## config.mk

```make
export PLATFORM = asap7
export DESIGN_NAME = sync_fifo_flags
export DESIGN_NICKNAME = d
export VERILOG_FILES = /design/src/rtl/sync_fifo_flags.sv
export SDC_FILE = /design/constraint.sdc
export NUM_CORES = 1
export LEC_CHECK = 0
export ABC_AREA = 1
export BUFFER_PORTS_ARGS = -buffer_cell BUFx2_ASAP7_75t_R
export CORE_MARGIN = 1.5
export CORE_UTILIZATION = 55
export CORNER = BC
export DETAILED_ROUTE_END_ITERATION = 10
export PLACE_DENSITY = 0.72
export SYNTH_ARGS = -nofsm -noshare
export SYNTH_HDL_FRONTEND = slang
export SYNTH_SLANG_ARGS = --single-unit
export TNS_END_PERCENT = 10
```

## constraint.sdc

```tcl
# times in ps, capacitances in fF
create_clock -name clk -period 342 [get_ports clk]
set_input_delay 51.3 -clock clk [delete_from_list [all_inputs] [get_ports clk]]
set_output_delay 51.3 -clock clk [all_outputs]
set_load 1 [all_outputs]
```

## src/rtl/sync_fifo_flags.sv

```systemverilog
// Single-clock FIFO with standard or first-word-fall-through read, occupancy level,
// programmable almost-full/almost-empty and sticky overflow/underflow flags.
module sync_fifo_flags #(
    parameter int DATA_WIDTH    = 8,
    parameter int ADDR_WIDTH    = 4,
    parameter int FWFT          = 0,
    parameter int AFULL_THRESH  = (2 ** ADDR_WIDTH) - 2,
    parameter int AEMPTY_THRESH = 2
) (
    input  logic                  clk,
    input  logic                  rst_n,
    input  logic                  wr_en,
    input  logic [DATA_WIDTH-1:0] wr_data,
    output logic                  wr_full,
    output logic                  wr_afull,
    output logic                  wr_overflow,
    input  logic                  rd_en,
    output logic [DATA_WIDTH-1:0] rd_data,
    output logic                  rd_valid,
    output logic                  rd_empty,
    output logic                  rd_aempty,
    output logic                  rd_underflow,
    input  logic                  clr_err,
    output logic [ADDR_WIDTH:0]   level
);

    localparam int DEPTH = 2 ** ADDR_WIDTH;
    localparam int LW    = ADDR_WIDTH + 1;
    localparam int CAP   = DEPTH + ((FWFT != 0) ? 1 : 0);

    localparam logic [LW-1:0]         CAP_L    = LW'(CAP);
    localparam logic [LW-1:0]         LVL_ZERO = LW'(0);
    localparam logic [LW-1:0]         LVL_ONE  = LW'(1);
    localparam logic [ADDR_WIDTH-1:0] PTR_ZERO = ADDR_WIDTH'(0);
    localparam logic [ADDR_WIDTH-1:0] PTR_ONE  = ADDR_WIDTH'(1);
    localparam logic [DATA_WIDTH-1:0] DAT_ZERO = DATA_WIDTH'(0);

    // Thresholds are signed ints so out-of-range values simply pin the flag.
    function automatic logic afull_f(input logic [LW-1:0] lvl);
        int v;
        v = {{(32-LW){1'b0}}, lvl};
        return (v >= AFULL_THRESH);
    endfunction

    function automatic logic aempty_f(input logic [LW-1:0] lvl);
        int v;
        v = {{(32-LW){1'b0}}, lvl};
        return (v <= AEMPTY_THRESH);
    endfunction

    logic [DATA_WIDTH-1:0] r_mem [DEPTH];
    logic [ADDR_WIDTH-1:0] r_wr_ptr;
    logic [ADDR_WIDTH-1:0] r_rd_ptr;
    logic [LW-1:0]         r_level;
    logic [DATA_WIDTH-1:0] r_rd_data;
    logic                  r_rd_valid;
    logic                  r_wr_full;
    logic                  r_wr_afull;
    logic                  r_rd_empty;
    logic                  r_rd_aempty;
    logic                  r_overflow;
    logic                  r_underflow;

    logic                  w_wr_acc;
    logic                  w_rd_acc;
    logic [LW-1:0]         w_level_nxt;
    logic [LW-1:0]         w_ram_cnt;
    logic                  w_out_free;
    logic                  w_ram_rd;
    logic                  w_ram_wr;
    logic                  w_bypass;
    logic                  w_valid_nxt;
    logic                  w_empty_nxt;
    logic [DATA_WIDTH-1:0] w_ram_head;
    logic [DATA_WIDTH-1:0] w_data_nxt;

    // Accept decisions, next level and output-register steering from start-of-cycle state.
    always_comb begin
        w_wr_acc   = wr_en & ~r_wr_full;
        w_rd_acc   = rd_en & ~r_rd_empty;
        w_ram_head = r_mem[r_rd_ptr];

        case ({w_wr_acc, w_rd_acc})
            2'b10:   w_level_nxt = r_level + LVL_ONE;
            2'b01:   w_level_nxt = r_level - LVL_ONE;
            default: w_level_nxt = r_level;
        endcase

        if (FWFT != 0) begin
            // In FWFT the level includes the output register, so RAM holds the rest.
            w_ram_cnt   = r_level - {{(LW-1){1'b0}}, r_rd_valid};
            w_out_free  = ~r_rd_valid | w_rd_acc;
            w_ram_rd    = w_out_free & (w_ram_cnt != LVL_ZERO);
            w_bypass    = w_out_free & (w_ram_cnt == LVL_ZERO) & w_wr_acc;
            w_valid_nxt = w_ram_rd | w_bypass | (r_rd_valid & ~w_rd_acc);
            w_empty_nxt = ~w_valid_nxt;
        end else begin
            w_ram_cnt   = r_level;
            w_out_free  = w_rd_acc;
            w_ram_rd    = w_rd_acc;
            w_bypass    = 1'b0;
            w_valid_nxt = w_rd_acc;
            w_empty_nxt = (w_level_nxt == LVL_ZERO);
        end

        w_ram_wr = w_wr_acc & ~w_bypass;

        if (w_ram_rd) begin
            w_data_nxt = w_ram_head;
        end else if (w_bypass) begin
            w_data_nxt = wr_data;
        end else begin
            w_data_nxt = r_rd_data;
        end
    end

    // Storage array; contents need no reset because the level gates every read.
    always_ff @(posedge clk) begin
        if (w_ram_wr) begin
            r_mem[r_wr_ptr] <= wr_data;
        end
    end

    // Pointers, level, output register, registered flags and sticky errors.
    always_ff @(posedge clk or negedge rst_n) begin
        if (!rst_n) begin
            r_wr_ptr    <= PTR_ZERO;
            r_rd_ptr    <= PTR_ZERO;
            r_level     <= LVL_ZERO;
            r_rd_data   <= DAT_ZERO;
            r_rd_valid  <= 1'b0;
            r_wr_full   <= 1'b0;
            r_wr_afull  <= afull_f(LVL_ZERO);
            r_rd_empty  <= 1'b1;
            r_rd_aempty <= aempty_f(LVL_ZERO);
            r_overflow  <= 1'b0;
            r_underflow <= 1'b0;
        end else begin
            if (w_ram_wr) begin
                r_wr_ptr <= r_wr_ptr + PTR_ONE;
            end
            if (w_ram_rd) begin
                r_rd_ptr <= r_rd_ptr + PTR_ONE;
            end
            r_level     <= w_level_nxt;
            r_rd_data   <= w_data_nxt;
            r_rd_valid  <= w_valid_nxt;
            r_wr_full   <= (w_level_nxt == CAP_L);
            r_wr_afull  <= afull_f(w_level_nxt);
            r_rd_empty  <= w_empty_nxt;
            r_rd_aempty <= aempty_f(w_level_nxt);
            // A new error event in the same cycle as clr_err keeps the flag set.
            r_overflow  <= (wr_en & r_wr_full)  | (r_overflow  & ~clr_err);
            r_underflow <= (rd_en & r_rd_empty) | (r_underflow & ~clr_err);
        end
    end

    assign wr_full      = r_wr_full;
    assign wr_afull     = r_wr_afull;
    assign wr_overflow  = r_overflow;
    assign rd_data      = r_rd_data;
    assign rd_valid     = r_rd_valid;
    assign rd_empty     = r_rd_empty;
    assign rd_aempty    = r_rd_aempty;
    assign rd_underflow = r_underflow;
    assign level        = r_level;

endmodule

```

==> flow_summary_export.csv, run 1 <==
group,metric,value,unit
setup_path,r2r_end,"level[4]",
logic_synthesis,ys_seq_elements,156,
clocking,cts_resized,0,
sta,relSlewSlack,57.12,%
setup_path,required,393,ps
global_route,busiest_layer,"M2",
sta,worst_pin_slew,137.2,ps
pwr,p_clk_share,16.7,%
cells_and_area,fin_nets,895,
placement,hpwlAfterDp,1.469,mm
cells_and_area,fillers,1033,
drt,wl_per_cell,2.183,µm
clocking,clkTransAtPathRegs,15,ps
logic_synthesis,synth_top_area_share,33.94,%
drt,via_per_inst,7.265,
setup_path,crit_fanout,8,
floorplan,core_area,194.1,µm²
cells_and_area,seq_area,47.94,µm²
logic_synthesis,synth.largest_area_cell,"DFFHQNx1",
setup_path,crit_path_end_kind,"flop",
pwr,share_seq_of_total_power,38.2,%
setup_path,r2r_cells,10,
sta,fin_crit_sh,77.73,%
global_route,grt_pass1_wl,3.442,mm
clocking,cts_buffer_depth,2,
setup_path,r2r_start,"wr_full",
sta,final.setup.tns,0,ps
global_route,overflow,0,
global_route,first_global_vias,6667,
drt,drt-total-wl,2.174,mm
setup_path,crit_start,"wr_full",
pwr,powerDensity,31910,nW/µm²
floorplan,dieHeight,17.14,µm
drt,ant_nets,0,
sta,slew_violations,0,
pwr,p_leak,63.03,nW
run,drv_cap,0,
logic_synthesis,syn_area,110.0,µm²
setup_path,critPathKind,"reg2reg",
sta,setup_viol,0,
floorplan,start_util,56.66,%
logic_synthesis,syn_avg_cell_area,0.1301,µm²
global_route,grt_use_m4,2.745,%
floorplan,ioPinCount,33,
clocking,postCtsSetupRepairBufs,0,
clocking,cts_tree,"done",
logic_synthesis,synth_most_common_cell,"AO21x1",
floorplan,fp.dieW,17.14,µm
sta,setup_slack,76.18,ps
setup_path,cp-start-kind,"flop",
clocking,cts_buffers,17,
setup_path,rrSetupSlack,76,ps
cells_and_area,multi_input_area,53.42,µm²
logic_synthesis,synth_cell_types,29,
logic_synthesis,synth_seq_area_share,43.60,%
clocking,holdBufCountCts,0,
global_route,grtUsagem3,17.81,%
logic_synthesis,ys_async_sr_fraction,17.95,%
clocking,cts-root-buf,"BUFx4",
placement,gp_congestion,0.5677,
logic_synthesis,syn_inst,845,
cells_and_area,diodes,0,
global_route,grt_max_degree,36,
hold_path,worstHoldPathType,"in2async",
sta,skew,4.838,ps
drt,drcViolationCount,0,
cells_and_area,fin_cells,996,
setup_path,crit_end,"level[4]",
logic_synthesis,ys.flop_type,"DFFHQNx1",
clocking,htree_levels,4,
pwr,p_int,0.002360,W
cells_and_area,drive_gt1_share,20.36,%
sta,hold_viol,0,
global_route,grtUsagem2,21.53,%
floorplan,num_rows,51,
sta,max_freq,3.762,GHz
placement,place_ws,67.64,ps
cells_and_area,area_growth_syn_to_layout,8.340,%
pwr,vdd_drop_max,7.089,mV
sta,grt_setup_unrepaired,"no",
pwr,sw_frac_of_total,37.92,%
setup_path,arrival,317,ps
floorplan,die_area,293.7,µm²
pwr,combPwrFrac,45.2,%
placement,portBuffers,32,
drt,firstDrtPassIters,4,
drt,vias,7236,
pwr,power_switching,0.001442,W
drt,drtIter0Drc,134,
sta,layout_min_cycle_time,265.8,ps
clocking,clk_latency,64,ps
clocking,cts.sinks,156,
status,status,"finished, final reports clean",
logic_synthesis,ys_warn_count,1,
logic_synthesis,synthTopCellsByCount,"AO21x1, DFFHQNx1, NAND2x1",
placement,placed_cells,964,
global_route,gr-usage-all-layers,9.056,%
logic_synthesis,synth.area.top_cells,"DFFHQNx1, AO21x1, DFFASRHQNx1",
-- critical path, stage by stage, from the launching register on --
cell,delay (ps)
DFFASRHQNx1,52
NAND2x2,27
NAND2x1,20
INVx1,15
FAx1,27
INVx1,29
AO32x1,29
INVx1,10
AOI21x1,17
NAND2x1,14
NAND2x1,12
-- registers in the layout, summed over array words and instances (netlist names) --
signal	cells
r_rd_ptr	4
r_wr_ptr	4
rd_empty	1
wr_afull	1
wr_full	1
rd_data	8
rd_aempty	1
r_mem	128
rd_underflow	1
wr_overflow	1
level	5
rd_valid	1
-- stage by stage --
| stage | area [µm²] | hold WS [ps] | power (W) | utilization, % |
|---|---|---|---|---|
| floorplan | 111.1 | 25.51 | 0.002981 | - |
| global placement | 113.1 | 44.11 | 0.003162 | 58.30 |
| detailed placement | 113.1 | 43.99 | 0.003182 | 58.30 |
| CTS | 119.1 | 2.429 | 0.003804 | 61.39 |
| global route | 119.1 | 0.8899 | 0.003924 | 61.39 |
| finish | 119.1 | 2.496 | 0.003802 | 61.39 |
-- cells by family (layout without fill, tap and decap cells) --
| kind of cell | count (synthesis) | in the layout | synth area share, % |
|---|---|---|---|
| DFF | 156 | 156 | 43.60 |
| adders and majority gates | 1 | 1 | 0.1856 |
| and+or+nand+nor | 225 | 225 | 18.81 |
| buffers and inverters | 154 | 176 | 7.783 |
| other | 1 | 28 | 0.03978 |
| xor gates and xnor gates | 12 | 12 | 1.777 |
| AOI/OAI and AO/OA | 296 | 296 | 27.80 |
-- layer usage --
layer / routed length (µm) / vias up
M3: 1054 / 382
M4: 226 / 46
M2: 857 / 4021
M1: - / 2785
M5: 35 / 2
M6: 0 / 0
M7: 0 / -
-- power groups by stage --
stage	registers, W	logic, W	clock network, W
finish	0.00145	0.00172	0.000634
global route	0.00147	0.00180	0.000657
CTS	0.00145	0.00172	0.000636
detailed placement	0.00147	0.00171	0
global placement	0.00147	0.00169	0
floorplan	0.00143	0.00155	0
-- layout by cell type (no fill, tap or decap), types with 12 or more instances in the layout --
master,synthesis,layout
TIEHIx1,1,28
DFFASRHQNx1,28,28
BUFx2,31,32
NOR2x1,96,96
OA21x2,83,83
OAI21x1,19,19
DFFHQNx1,128,128
AO21x1,137,137
INVx1,102,102
BUFx10,0,16
NAND2x1,104,104
AO221x1,12,12
AOI21x1,32,32
-- layout make-up --
cell class                      instances  area share [%]
Multi-Input combinational cell        534           44.84
Tap cell                              102           2.497
Sequential cell                       156           40.24
Inverter                              105           3.892
Timing Repair Buffer                   39           2.472
Clock buffer                           17           2.827
Clock inverter                         15           2.203
Tie cell                               28           1.028
-- worst min-delay path by stage --
stage	to	slack [ps]	cells after the start
global placement	r_mem[12][6]	44	2
global route	level[4]	0.9	1
CTS	level[4]	2	1
detailed placement	r_mem[12][3]	44	2
floorplan	rd_aempty	26	0
finish	level[4]	2	1
(Power assumes the default switching activity.)
==> run 2: changes to the inputs <==
- ABC_AREA: 1 -> 0
- PLACE_DENSITY: 0.72 -> 0.75
- clock period: 342 -> 230 ps (I/O delays scaled with it)
==> run 2 against run 1 <==
Sequential share of layout area increased by 0.89 points. Sequential power grew 56%. Critical path type unchanged. Critical path depth down 1. Flip-flop and latch count unchanged. Clock-buffer cell count rose by 10. Register-to-register slack worse by 72 ps.
==> flow_summary_export.csv, run 2 <==
group,metric,value,unit
status,status,"finished, final reports clean",
logic_synthesis,ys_async_sr_fraction,17.95,%
logic_synthesis,synth.largest_area_cell,"DFFHQNx1",
clocking,postCtsSetupRepairBufs,0,
cells_and_area,regMostFlops,"r_mem",
clocking,htree_levels,4,
placement,placed_cells,940,
placement,gp_congestion,0.5864,
cells_and_area,largest_register_ff_count,128,
setup_path,critPathKind,"reg2reg",
logic_synthesis,ys_seq_elements,156,
drt,via_per_inst,7.150,
clocking,cts_buffers,17,
cells_and_area,layout_commonest_cell,"OA21x2",
sta,setup_viol,0,
drt,drtIter0Drc,179,
sta,grt_setup_unrepaired,"yes",
drt,vias,7007,
drt,ant_nets,0,
cells_and_area,area_growth_syn_to_layout,9.148,%
floorplan,die_area,286.7,µm²
logic_synthesis,ys_warn_count,1,
floorplan,dieHeight,16.93,µm
sta,max_freq,4.428,GHz
global_route,overflow,0,
clocking,cts_tree,"done",
floorplan,num_rows,51,
cells_and_area,fin_util,60.99,%
sta,worst_pin_slew,82.72,ps
drt,firstDrtPassIters,4,
setup_path,crit_start,"rd_empty",
global_route,first_global_vias,6270,
global_route,grt_pass1_wl,3.199,mm
cells_and_area,seq_area,47.94,µm²
hold_path,worstHoldStart,"rd_en",
logic_synthesis,synth_seq_area_share,44.89,%
drt,drt-total-wl,2.017,mm
floorplan,fp.dieW,16.93,µm
logic_synthesis,synth_most_common_cell,"OA21x2",
setup_path,crit_fanout,4,
clocking,clkTransAtPathRegs,13,ps
clocking,cts-root-buf,"BUFx4",
logic_synthesis,synth_top_area_share,34.95,%
sta,slew_violations,0,
logic_synthesis,synth.area.top_cells,"DFFHQNx1, OA21x2, NAND2x1",
cells_and_area,final_cell_mix,"OA21x2, DFFHQNx1, NAND2x1, INVx1, AO21x1",
setup_path,r2r_start,"rd_empty",
logic_synthesis,synth_cell_types,35,
cells_and_area,multi_input_area,49.21,µm²
sta,fin_crit_sh,98.19,%
sta,layout_min_cycle_time,225.8,ps
drt,wl_per_cell,2.058,µm
floorplan,start_util,55.88,%
cells_and_area,fin_nets,880,
logic_synthesis,syn_avg_cell_area,0.1322,µm²
cells_and_area,drive_gt1_share,33.49,%
sta,hold_viol,0,
setup_path,cp-start-kind,"flop",
hold_path,worstHoldPathType,"in2reg",
pwr,total_power,0.005888,W
drt,drcViolationCount,0,
setup_path,arrival,274,ps
sta,relSlewSlack,74.15,%
pwr,powerDensity,50520,nW/µm²
cells_and_area,fin_cells,980,
global_route,grt_max_degree,35,
floorplan,ioPinCount,33,
clocking,cts.sinks,156,
setup_path,required,278,ps
logic_synthesis,syn_inst,808,
pwr,p_leak,68.60,nW
cells_and_area,fillers,932,
clocking,clk_latency,63,ps
logic_synthesis,syn_area,106.8,µm²
logic_synthesis,synthTopCellsByCount,"OA21x2, DFFHQNx1, NAND2x1",
sta,skew,3.594,ps
pwr,vdd_drop_max,11.90,mV
placement,portBuffers,32,
setup_path,crit_path_end_kind,"flop",
placement,hpwlAfterDp,1.399,mm
cells_and_area,diodes,0,
global_route,gr-usage-all-layers,8.730,%
clocking,cts_buffer_depth,2,
floorplan,core_area,191.1,µm²
logic_synthesis,ys.flop_type,"DFFHQNx1",
run,drv_cap,0,
[run 2: path summary, 6_finish.rpt]
path / slack [ps] / cells after the start / end
max: 4 / 9 / wr_full
min: 1 / 3 / rd_underflow
max reg2reg: 4 / 9 / wr_full
min reg2reg: 45 / 2 / r_mem[11][1]
max in group asynchronous: 160 / 6 / level[1]
min in group asynchronous: 12 / 5 / rd_empty
[run 2: where the power goes]
group / leakage [nW] / total (W) / switching [W] / internal (W)
combinational: 41.7 / 0.00265 / 0.00122 / 0.00143
sequential: 22.1 / 0.00226 / 0.000344 / 0.00191
clock: 4.81 / 0.000982 / 0.000385 / 0.000597
[run 2: cells by family (layout without fill, tap and decap cells)]
kind of cell / after synthesis / after routing / share of synthesized area, %
compound gates: 248 / 248 / 24.49
fa+ha+maj: 1 / 1 / 0.1912
flops: 156 / 156 / 44.89
simple gates: 238 / 238 / 19.88
other cells: 1 / 28 / 0.04096
buf+inv: 154 / 197 / 8.984
xor+xnor: 10 / 10 / 1.516
[run 2: final cells by class]
| type | instances | area share [%] |
|---|---|---|
| Tie cell | 28 | 1.051 |
| Clock buffer | 27 | 4.291 |
| Sequential cell | 156 | 41.13 |
| Timing Repair Buffer | 69 | 4.766 |
| Multi-Input combinational cell | 497 | 42.22 |
| Inverter | 97 | 3.765 |
| Tap cell | 102 | 2.552 |
| Clock inverter | 4 | 0.2252 |
[run 2: metrics by stage]
step	setup TNS [ps]	cell area [µm²]	setup WS, ps	hold slack (ps)
global placement	0	110.6	10.03	44.85
detailed placement	0	110.6	6.752	44.72
CTS	0	116.6	4.069	1.141
floorplan	0	108.0	2.036	8.708
global route	-0.1215	116.6	-0.1215	0.6583
finish	0	116.6	4.158	1.389
[run 2: critical path, cell delays in order, from the launching register on]
cell         delay [ps]
DFFASRHQNx1          51
NAND2x2              20
INVx6                 6
AND2x4               15
FAx1                 22
INVx1                13
AO32x1               25
XNOR2x1              23
INVx4                 9
AND4x2               26
[run 2: routing by layer]
layer	wire, µm	track usage (%)	part of all wire [%]
M5	38	1.909	1.9
M7	0	0	0
M2	795	21.11	39
M3	986	17.34	49
M6	0	0	0
M4	197	2.206	9.8
[run 2: repair_timing]
action                     in CTS  in global routing
gates resized for setup         0                  0
setup endpoints to repair       0                  1
hold buffers                    9                  0
hold endpoints to repair       28                  0
==> run 3: changes to the inputs <==
- CELL_PAD_IN_SITES_DETAIL_PLACEMENT: unset -> 0
- CELL_PAD_IN_SITES_GLOBAL_PLACEMENT: unset -> 2
- CORE_UTILIZATION: 55 -> 38
- PLACE_DENSITY: 0.75 -> 0.76
- RECOVER_POWER: unset -> 25
==> run 3 against run 2 <==
Sequential power about the same. Non-clock buffer count fell by 2. Clock skew grew 0.77 ps. Worst hold slack better by 4.2 ps. Sequential share of layout area decreased by 0.22 points. Die area rose by 36%. Critical path depth up 1. Clock-buffer cell count is 5 lower. Register-to-register slack better by 3 ps. Via count increased by 0.21%. Maximum frequency rose by 1.6%. Largest power group unchanged. Power increased by 0.70%.
==> flow_summary_export.csv, run 3 (same netlist as run 2, synthesis figures left out) <==
group,metric,value,unit
status,status,"finished, final reports clean",
global_route,grt_pass1_wl,3.462,mm
clocking,cts_tree,"done",
drt,drt-m2-wl,977,µm
clocking,cts.sinks,156,
setup_path,r2r_start,"rd_empty",
pwr,combPwrFrac,44.9,%
pwr,p_leak,68.56,nW
drt,ant_nets,0,
cells_and_area,regMostFlops,"r_mem",
cells_and_area,final_cell_mix,"OA21x2, DFFHQNx1, NAND2x1, INVx1, AO21x1",
clocking,clkTransAtPathRegs,15,ps
drt,via_per_inst,7.029,
clocking,clk_latency,63,ps
sta,skew,4.366,ps
cells_and_area,area_growth_syn_to_layout,9.749,%
setup_path,crit_path_end_kind,"flop",
setup_path,rrSetupSlack,8,ps
cells_and_area,largest_register_ff_count,128,
sta,slew_violations,0,
clocking,htree_levels,4,
pwr,power_switching,0.002002,W
clocking,cts_resized,0,
sta,relSlewSlack,64.58,%
clocking,holdBufCountCts,8,
placement,place_ws,7.950,ps
global_route,overflow,0,
global_route,gr-usage-all-layers,7.088,%
floorplan,fp.dieW,19.76,µm
drt,drcViolationCount,0,
global_route,first_global_vias,6417,
pwr,vdd_drop_max,10.94,mV
cells_and_area,diodes,0,
sta,final.setup.tns,0,ps
setup_path,cp-start-kind,"flop",
drt,drt-total-wl,2.241,mm
drt,wl_per_cell,2.243,µm
cells_and_area,fin_nets,878,
setup_path,r2r_cells,10,
drt,drtIter0Drc,152,
setup_path,cpMaxStageDelayCell,"DFFASRHQNx1",
cells_and_area,layout_commonest_cell,"OA21x2",
cells_and_area,fillers,1372,
cells_and_area,drive_gt1_share,33.41,%
floorplan,num_rows,61,
clocking,cts_buffers,17,
floorplan,start_util,38.73,%
pwr,p_clk_share,17.1,%
sta,setup_viol,0,
setup_path,crit_end,"wr_afull",
global_route,grt_max_degree,35,
drt,wl_m3,1.053,mm
pwr,sw_frac_of_total,33.76,%
hold_path,worstHoldPathType,"in2reg",
placement,portBuffers,32,
sta,worst_pin_slew,113.4,ps
drt,vias,7022,
cells_and_area,multi_input_area,49.19,µm²
setup_path,r2r_end,"wr_afull",
sta,setup_slack,7.626,ps
sta,layout_min_cycle_time,222.4,ps
floorplan,core_area,275.7,µm²
drt,firstDrtPassIters,4,
floorplan,die_area,390.6,µm²
setup_path,crit_fanout,4,
setup_path,max_stage_delay,51,ps
setup_path,critPathKind,"reg2reg",
drt,route.m4.wl,177,µm
sta,max_freq,4.497,GHz
clocking,postCtsSetupRepairBufs,0,
placement,hpwlAfterDp,1.541,mm
sta,grt_setup_unrepaired,"no",
run,drv_cap,0,
floorplan,ioPinCount,33,
cells_and_area,seq_area,47.94,µm²
setup_path,arrival,274,ps
pwr,share_seq_of_total_power,38.0,%
setup_path,required,281,ps
pwr,powerDensity,50590,nW/µm²
clocking,cts_buffer_depth,2,
pwr,p_int,0.003928,W
clocking,cts-root-buf,"BUFx4",
setup_path,crit_start,"rd_empty",
setup_path,crit_path_cell_trace,"NAND2x2 > INVx6 > AND2x4 > FAx1 > INVx1 > AND4x1 > AO21x1 > XNOR2x2 > INVx2 > AO31x2",
sta,hold_viol,0,
placement,gp_congestion,0.5384,
floorplan,dieHeight,19.76,µm
sta,fin_crit_sh,96.68,%
-- run 3: cell types whose count changed in the layout (fill, tap and decap cells not counted), sizes merged --
cell  previous run  this run
BUF             96        89
INV            101       107
-- run 3: how the worst min path moves through the flow --
stage | start | endpoint | slack (ps) | depth (start not counted)
2_1_floorplan | rst_n | rd_aempty | 9 | 0
4_1_cts | wr_en | wr_overflow | 4 | 3
3_3_place_gp | r_mem[11][7] | r_mem[11][7] | 45 | 2
3_5_place_dp | r_mem[11][1] | r_mem[11][1] | 45 | 2
6_report | wr_data[6] | r_mem[3][6] | 6 | 2
5_1_grt | wr_en | wr_overflow | 4 | 3
-- run 3: worst max-delay path: cells and delay by family, from the launching register on --
family                   cells  cell delay (ps)
AND/OR/NAND/NOR              3               52
flip-flops                   1               51
XOR/XNOR                     1               30
buffers and inverters        3               29
AO/OA/AOI/OAI                2               29
adder cells (fa/ha/maj)      1               19
-- run 3: area by class of cell --
| class | instances | share of cell area, % |
|---|---|---|
| clock buffers | 22 | 3.906 |
| clock inverters | 10 | 0.7340 |
| inverters | 97 | 3.745 |
| multi-input cells | 497 | 41.98 |
| flip-flops and latches | 156 | 40.91 |
| well taps | 122 | 3.036 |
| tie cells | 28 | 1.045 |
| repair buffers | 67 | 4.653 |
-- run 3: through the flow --
step	cell area [µm²]	util, %	hold slack, ps	cells	power [W]
after global placement	111.2	40.35	44.90	959	0.004924
after CTS	117.3	42.53	3.964	999	0.005959
final	117.2	42.51	5.557	999	0.005929
after detailed placement	111.2	40.35	44.75	959	0.004949
after global routing	117.2	42.51	4.055	999	0.006127
after floorplan	108.0	-	8.708	835	0.004633
-- run 3: power by group through the flow --
stage | Sequential (W) | Clock (W) | Combinational, W
2_1_floorplan | 0.00225 | 0 | 0.00238
3_3_place_gp | 0.00229 | 0 | 0.00264
3_5_place_dp | 0.00229 | 0 | 0.00266
4_1_cts | 0.00226 | 0.00103 | 0.00267
5_1_grt | 0.00228 | 0.00105 | 0.00279
6_report | 0.00226 | 0.00101 | 0.00266
-- run 3: routing by layer --
layer | vias to the layer above | global-route usage (%) | part of all wire, %
M1 | 2743 | - | -
M2 | 3924 | 17.35 | 44
M3 | 330 | 13.86 | 47
M4 | 25 | 1.826 | 7.9
M5 | 0 | 1.547 | 1.4
M6 | 0 | 0 | 0
M7 | - | 0 | 0
